File: src/rtl/megarom_spi_master.sv
// rtl/megarom_spi_master.sv - SPI master framing 32-bit MegaROM accesses to the CPLD
module megarom_spi_master #(
   parameter int DIV = 2,
   parameter int GAP = 4
) (
   input  logic        clk,
   input  logic        rst,
   input  logic        cmd_valid,
   output logic        cmd_ready,
   input  logic [18:0] cmd_addr,
   input  logic        cmd_rnw,
   input  logic [7:0]  cmd_wdata,
   input  logic        cmd_release,
   output logic        rsp_valid,
   output logic [7:0]  rsp_rdata,
   output logic        bbc_enabled,
   output logic        cpld_SCK,
   output logic        cpld_MOSI,
   output logic        cpld_SS,
   input  logic        cpld_MISO
);

   localparam logic [6:0] DIV_M1 = 7'(DIV - 1);
   localparam logic [7:0] GAP_M1 = 8'(GAP - 1);

   typedef enum logic [1:0] {
      S_IDLE,
      S_SHIFT_LOW,
      S_SHIFT_HIGH,
      S_GAP
   } state_t;

   state_t      r_state;
   logic        r_cmd_ready;
   logic        r_rsp_valid;
   logic [7:0]  r_rsp_rdata;
   logic        r_bbc_enabled;
   logic        r_sck;
   logic        r_mosi;
   logic        r_ss;
   logic [6:0]  r_div;
   logic [5:0]  r_bit;
   logic [7:0]  r_gap;
   logic [30:0] r_shift;
   logic [7:0]  r_rx;
   logic        r_rnw;
   logic        r_release;

   // Frame in transmission order: bit 0 (sent first) is the MSB of this word.
   logic [31:0] w_frame;
   assign w_frame = {cmd_addr, cmd_rnw, (cmd_rnw ? 8'h00 : cmd_wdata), 3'b000, cmd_release};

   assign cmd_ready   = r_cmd_ready;
   assign rsp_valid   = r_rsp_valid;
   assign rsp_rdata   = r_rsp_rdata;
   assign bbc_enabled = r_bbc_enabled;
   assign cpld_SCK    = r_sck;
   assign cpld_MOSI   = r_mosi;
   assign cpld_SS     = r_ss;

   // Frame sequencer: accept, shift 32 SCK periods, then hold SS high for the gap.
   always_ff @(posedge clk) begin
      if (rst) begin
         r_state       <= S_IDLE;
         r_cmd_ready   <= 1'b0;
         r_rsp_valid   <= 1'b0;
         r_rsp_rdata   <= 8'h00;
         r_bbc_enabled <= 1'b1;
         r_sck         <= 1'b0;
         r_mosi        <= 1'b0;
         r_ss          <= 1'b1;
         r_div         <= 7'd0;
         r_bit         <= 6'd0;
         r_gap         <= 8'd0;
         r_shift       <= 31'd0;
         r_rx          <= 8'h00;
         r_rnw         <= 1'b0;
         r_release     <= 1'b0;
      end else begin
         r_rsp_valid <= 1'b0;
         case (r_state)
            S_IDLE: begin
               if (cmd_valid && r_cmd_ready) begin
                  r_cmd_ready <= 1'b0;
                  r_rnw       <= cmd_rnw;
                  r_release   <= cmd_release;
                  r_shift     <= w_frame[30:0];
                  r_mosi      <= w_frame[31];
                  r_ss        <= 1'b0;
                  r_sck       <= 1'b0;
                  r_div       <= 7'd0;
                  r_bit       <= 6'd0;
                  r_state     <= S_SHIFT_LOW;
               end else begin
                  r_cmd_ready <= 1'b1;
               end
            end
            S_SHIFT_LOW: begin
               if (r_div == DIV_M1) begin
                  r_div   <= 7'd0;
                  r_sck   <= 1'b1;
                  r_state <= S_SHIFT_HIGH;
                  // Only the last byte of the frame carries read data back.
                  if (r_bit >= 6'd24) begin
                     r_rx <= {r_rx[6:0], cpld_MISO};
                  end
               end else begin
                  r_div <= r_div + 7'd1;
               end
            end
            S_SHIFT_HIGH: begin
               if (r_div == DIV_M1) begin
                  r_div <= 7'd0;
                  r_sck <= 1'b0;
                  if (r_bit == 6'd31) begin
                     // The last SCK fall coincides with SS rising and the response.
                     r_ss          <= 1'b1;
                     r_mosi        <= 1'b0;
                     r_rsp_valid   <= 1'b1;
                     r_rsp_rdata   <= r_rnw ? r_rx : 8'h00;
                     r_bbc_enabled <= r_release;
                     r_gap         <= 8'd1;
                     if (GAP == 1) begin
                        r_cmd_ready <= 1'b1;
                        r_state     <= S_IDLE;
                     end else begin
                        r_state <= S_GAP;
                     end
                  end else begin
                     r_bit   <= r_bit + 6'd1;
                     r_mosi  <= r_shift[30];
                     r_shift <= {r_shift[29:0], 1'b0};
                     r_state <= S_SHIFT_LOW;
                  end
               end else begin
                  r_div <= r_div + 7'd1;
               end
            end
            S_GAP: begin
               // Ready is raised so an immediate accept leaves SS high exactly GAP cycles.
               if (r_gap == GAP_M1) begin
                  r_cmd_ready <= 1'b1;
                  r_state     <= S_IDLE;
               end else begin
                  r_gap <= r_gap + 8'd1;
               end
            end
            default: begin
               r_state <= S_IDLE;
            end
         endcase
      end
   end

endmodule

File: config.mk
export PLATFORM = ihp-sg13g2
export DESIGN_NAME = megarom_spi_master
export DESIGN_NICKNAME = d
export VERILOG_FILES = /design/src/rtl/megarom_spi_master.sv
export SDC_FILE = /design/constraint.sdc
export NUM_CORES = 1
export LEC_CHECK = 0
export ABC_AREA = 1
export BUFFER_PORTS_ARGS = -buffer_cell sg13g2_buf_2
export CORE_AREA = 18 18 151 127
export CTS_CLUSTER_DIAMETER = 150
export DETAILED_ROUTE_END_ITERATION = 10
export DIE_AREA = 0 0 169 145
export PLACE_DENSITY = 0.86
export SYNTH_ARGS = -nofsm -noshare
export SYNTH_HDL_FRONTEND = slang
export SYNTH_SLANG_ARGS = --single-unit
File: constraint.sdc
create_clock -name clk -period 2.25 [get_ports clk]
set_input_delay 0.3375 -clock clk [delete_from_list [all_inputs] [get_ports clk]]
set_output_delay 0.3375 -clock clk [all_outputs]
set_load 0.05 [all_outputs]
After elaboration in Yosys (flattened, before gate mapping):

Index checks and enable logic that the tools add are counted.
Widths: inputs -> output; s select.

* $add $sub $neg: 3
* magnitude comparators: 1
* equality and inequality tests: 13
* multiplexer cells: 38
* bitwise operators: 2
* reduce and logical (&&, ||, !) cells: 20

Operators by type and width (count)
* $mux 31: 3
* $pmux 31 s2: 1
* $mux 8: 5
* $reduce_and 4->1: 5
* $mux 6: 3
* $pmux 8 s2: 1
* $mux 7: 2
* $ne 2x2->1 const B: 7
* $pmux 7 s2: 1
* $pmux 6 s2: 1
* $mux 1: 11
* $mux 2: 5
* $reduce_and 3->1: 3
* $add 8x1->8 const B: 1
* $eq 8x2->1 const B: 1
* $pmux 2 s4: 1
* $reduce_bool 2->1: 4
* $add 7x1->7 const B: 1
* $eq 7x1->1 const B: 1
* $add 6x1->6 const B: 1
* $eq 6x5->1 const B: 1
* $ge 6x5->1 const B: 1
* $pmux 1 s2: 3
* $reduce_and 2->1: 3
* 9 further kinds: 11

* flip-flop bits (word level): 78
* output and inout port bits: 14
* word-level logic and storage cells: 92

Longest topological paths before layout:

* depth after elaboration: 4
* depth in mapped cells: 11
* depth with buffers taken out: 10

Worst setup path before layout:

No wires, ideal clock.

* path type: register to register
* start point: register r_cmd_ready (netlist: cmd_ready)
* end point: register r_bit[2]
* setup time: 0.118 ns
* data arrival time: 0.992 ns
* setup slack: 1.139 ns
* stages on the path, launching flop included: 10
* buffers on the path: 2
* period minus slack after synthesis: 1.111 ns
* path through: dfrbpq_1 -> nand2_1 -> nor2_2 -> inv_1 -> nand2_2 -> nand2_2 -> buf_8 -> buf_16 -> o21ai_1 -> nor2_1

* longest elaborated chain between the ends: 3

Ends and longest elaborated chain
* start: declaration: RTL line 34 `logic r_cmd_ready;`
* start signal: assignment: RTL line 65 `r_cmd_ready <= 1'b0;`
* start signal: assignment: RTL line 84 `r_cmd_ready <= 1'b0;`
* start signal: assignment: RTL line 95 `r_cmd_ready <= 1'b1;`
* $logic_and 1x1->1: RTL line 83 `if (cmd_valid && r_cmd_ready) begin`
* $ne 2x2->1 (no line)
* $reduce_and 4->1 (no line)
* end signal: assignment: RTL line 130 `r_bit <= r_bit + 6'd1;`
* end: declaration: RTL line 42 `logic [5:0] r_bit;`

No other way between the ends.
A chain may end at the register's enable or synchronous reset.

Worst setup path after layout:

* start point: register r_state[1]
* end point: register r_shift[28]

* longest elaborated chain between the ends: 3
* elaborated cells between the ends (all ways): 8
* classes of those cells: 4 x eq/ne; 1 x mux; 3 x reduce/logical

Ends and longest elaborated chain
* start: declaration: RTL line 33 `state_t r_state;`
* start signal: assignment: RTL line 64 `r_state <= S_IDLE;`
* start signal: assignment: RTL line 93 `r_state <= S_SHIFT_LOW;`
* start signal: assignment: RTL line 102 `r_state <= S_SHIFT_HIGH;`
* $eq 2x2->1 or $logic_not 2->1 (tied branches): RTL line 81 `case (r_state)`
* $ne 2x2->1 (no line) or $reduce_bool 2->1 (tied branches)
* $reduce_and 4->1 (no line)
* end signal: assignment: RTL line 87 `r_shift <= w_frame[30:0];`
* end signal: assignment: RTL line 132 `r_shift <= {r_shift[29:0], 1'b0};`
* end: declaration: RTL line 44 `logic [30:0] r_shift;`

Parallel ways exist; a longest one is shown, timed or not.

==> results.py <==
metrics = {
    "clock_tree": {
        "cts_resized": 0,
        "cts_num_sinks": 78,
        "numCtsBuffers": 17,
        "cts_tree": "done",
        "cts_root_buffer": "buf_4",
        "htreeDepth": 4,
        "clk_pin_slew_ns": 0.03,
        "cts_buffer_depth": 2,
        "clock_latency_ns": 0.33,
        "postCtsSetupBuffers": 0,
        "hold_buffers": 0,
    },
    "route": {
        "drtIter0Drc": 231,
        "vias_per_cell": 5.53,
        "drc": 0,
        "ant_nets": 0,
        "dr_total_vias": 3673,
        "dr.pass1.iters": 4,
        "route.detailed.wl_per_inst_um": 20.3,
        "routed_wirelength_um": 13500,
    },
    "sta": {
        "drv_fanout": 1,
        "rsz0062_at_grt": "no",
        "min_period_over_period": 0.750,
        "fmax_mhz": 593,
        "finalMaxSlewViolations": 0,
        "maxSlewHeadroom": 0.903,
        "finalHoldViolCount": 0,
        "setup_viol": 0,
        "tightest_slew_ns": 0.244,
        "setup_tns_ns": 0,
        "min_period_ns": 1.69,
        "skew_ns": 0.00485,
    },
    "global_routing": {
        "grt_remaining_overflow": 0,
        "grtUsageTotal": 0.0763,
        "grt_pass1_wl_um": 22200,
        "first_global_vias": 3721,
        "grt_max_degree": 17,
        "antenna_found_initial": 0,
    },
    "cells_and_area": {
        "fin_nets": 697,
        "post-route-util": 0.629,
        "fillers": 717,
        "drive_above_1_share": 0.137,
        "diodes": 0,
        "area_delta_synth_final_pct": 16.6,
    },
    "yosys": {
        "synth_simple_gate_area_frac": 0.280,
        "synth.avg_cell_area_sq_um": 14.7,
        "synth_area_leaders": "dfrbpq_1 51%, a21oi_1 9.5%, nand2_1 8.4%",
        "synth_top_area_share": 0.505,
        "synth_area_sq_um": 7570,
        "synth.ff_latch_count": 78,
        "synth_cells": 513,
        "synth_comb_area_leader": "simple AND/OR/NAND/NOR gates",
        "synthDistinctLibCells": 25,
        "muxShareOfSynthArea": 0,
        "synthXorXnorAreaFrac": 0,
        "synth-seq-area-share": 0.505,
        "yosysWarnings": 1,
        "synth-compound-area-share": 0.127,
        "synth_top_area_cell": "dfrbpq_1",
    },
    "setup_path": {
        "cp.required_ns": 2.45,
        "arrival_ns": 1.88,
        "crit_path_end_kind": "register",
        "cp_max_fo": 8,
        "critPathSlowestCell": "dfrbpq_1",
        "worstPathCellList": "inv_2 -> nor2_2 -> buf_1 -> inv_2 -> buf_1 -> buf_1 -> buf_1 -> nor2_1 -> a21oi_1 -> nand3_1 -> nand2_1 -> a21oi_1",
        "crit_path_start_kind": "register",
        "criticalPathCategory": "reg -> reg",
        "crit_top_cell": "buf_1",
        "crit_path_max_incr_delay_ns": 0.24,
    },
    "job": {
        "cap_violations": 0,
    },
    "worst_hold_path": {
        "worstHoldPathType": "in -> reg",
    },
    "power": {
        "power_switching_share": 0.249,
        "switching_power_uw": 970,
        "powerDensity_nw_per_um2": 442,
        "power_frac_comb": 0.208,
        "internal-power_uw": 2930,
        "pwr-share-clk": 0.228,
        "pwr-share-seq": 0.564,
        "irDropWorstVdd_v": 0.0182,
        "p_leak_uw": 0.366,
    },
    "placed_design": {
        "routabilityCongestion": 0.470,
        "io_buffers": 46,
        "dp_hpwl_um": 10500,
    },
    "floorplanning": {
        "initial_utilization": 0.540,
        "io_pins": 47,
        "die_w_um": 169,
        "die-area_sq_um": 24500,
        "coreArea_sq_um": 14000,
        "fp-row-count": 28,
        "tap_cells": 0,
        "die_h_um": 145,
    },
    "outcome": {
        "violations": "fanout limit",
        "outcome": "complete, but fails checks",
    },
}
## power by group through the flow
stage | logic, uW | registers, uW | clock network (uW)
2_1_floorplan | 684 | 2230 | 0
3_3_place_gp | 765 | 2220 | 0
3_5_place_dp | 801 | 2220 | 0
4_1_cts | 804 | 2200 | 914
5_1_grt | 910 | 2210 | 973
6_report | 811 | 2200 | 889
## synth_stat cells
cell / count
nand2_2: 8
nor2_1: 56
nand3b_1: 1
dfrbpq_1: 78
o21ai_1: 13
buf_8: 6
a21oi_1: 79
nand4_1: 2
tiehi: 1
inv_2: 6
buf_4: 5
inv_1: 40
nand2b_1: 5
nor2_2: 8
nand3_1: 54
buf_2: 7
a22oi_1: 9
nor3_1: 17
nor3_2: 2
buf_1: 10
a21oi_2: 2
nor2b_2: 2
nand2_1: 88
buf_16: 1
nor2b_1: 13
## critical path, delay by kind of cell (launching register included)
kind | cells | cell delay (ns)
DFF | 1 | 0.24
buffers and inverters | 6 | 0.88
and+or+nand+nor | 4 | 0.31
AOI/OAI and AO/OA | 2 | 0.13
## cell type report
class / instances / area (sq um) / area share
clock buffers: 17 / 392 / 0.0444
flip-flops and latches: 78 / 3820 / 0.433
clock inverters: 2 / 10.9 / 0.00123
inverters: 46 / 261 / 0.0296
repair buffers: 84 / 693 / 0.0785
tie cells: 78 / 566 / 0.0641
multi-input cells: 359 / 3080 / 0.349
## final timing paths
kind,start,endpoint,slack (ns),cells after the start
max,r_state[1],r_shift[28],0.56,12
min,cpld_MISO,r_rx[0],0.20,3
max reg2reg,r_state[1],r_shift[28],0.56,12
min reg2reg,r_shift[17],r_shift[17],0.29,2
## cells in the final DEF, fill, tap and decap left out, drive strengths merged
cell type	n
nand2	96
nor2b	15
nand2b	5
nand3b	1
inv	48
o21ai	13
nor2	64
nand3	54
dfrbpq	78
a22oi	9
tiehi	78
buf	101
a21oi	81
nand4	2
nor3	19
## stage by stage
stage / hold WS [ns] / worst slack [ns] / instances / area [sq um] / total power [uW]
finish: 0.201 / 0.564 / 664 / 8830 / 3900
CTS: 0.189 / 0.582 / 664 / 8830 / 3920
global route: 0.164 / 0.441 / 664 / 8830 / 4100
detailed placement: 0.279 / 0.599 / 645 / 8420 / 3020
floorplan: 0.265 / 1.14 / 590 / 8120 / 2910
global placement: 0.275 / 0.708 / 645 / 8420 / 2980
## cell families (layout without fill, tap and decap cells)
group,count (synthesis),in the layout
AOI/OAI and AO/OA,103,103
and+or+nand+nor,256,256
DFF,78,78
other,1,78
buffers and inverters,75,149
## routing by layer
metal / wire length [um] / track usage / vias to the layer above
Metal1: - / - / 1967
Metal2: 7330 / 0.197 / 1610
Metal3: 5620 / 0.117 / 96
Metal4: 519 / 0 / 0
Metal5: 0 / 0 / -
## registers in the layout, summed over array words and instances, names as in the netlist, 2 cells and up
| name | flops |
|---|---|
| r_bit | 6 |
| r_div | 7 |
| r_gap | 8 |
| r_rx | 8 |
| r_shift | 31 |
| r_state | 2 |
| rsp_rdata | 8 |
No activity file was read; power rests on OpenSTA's default activity.
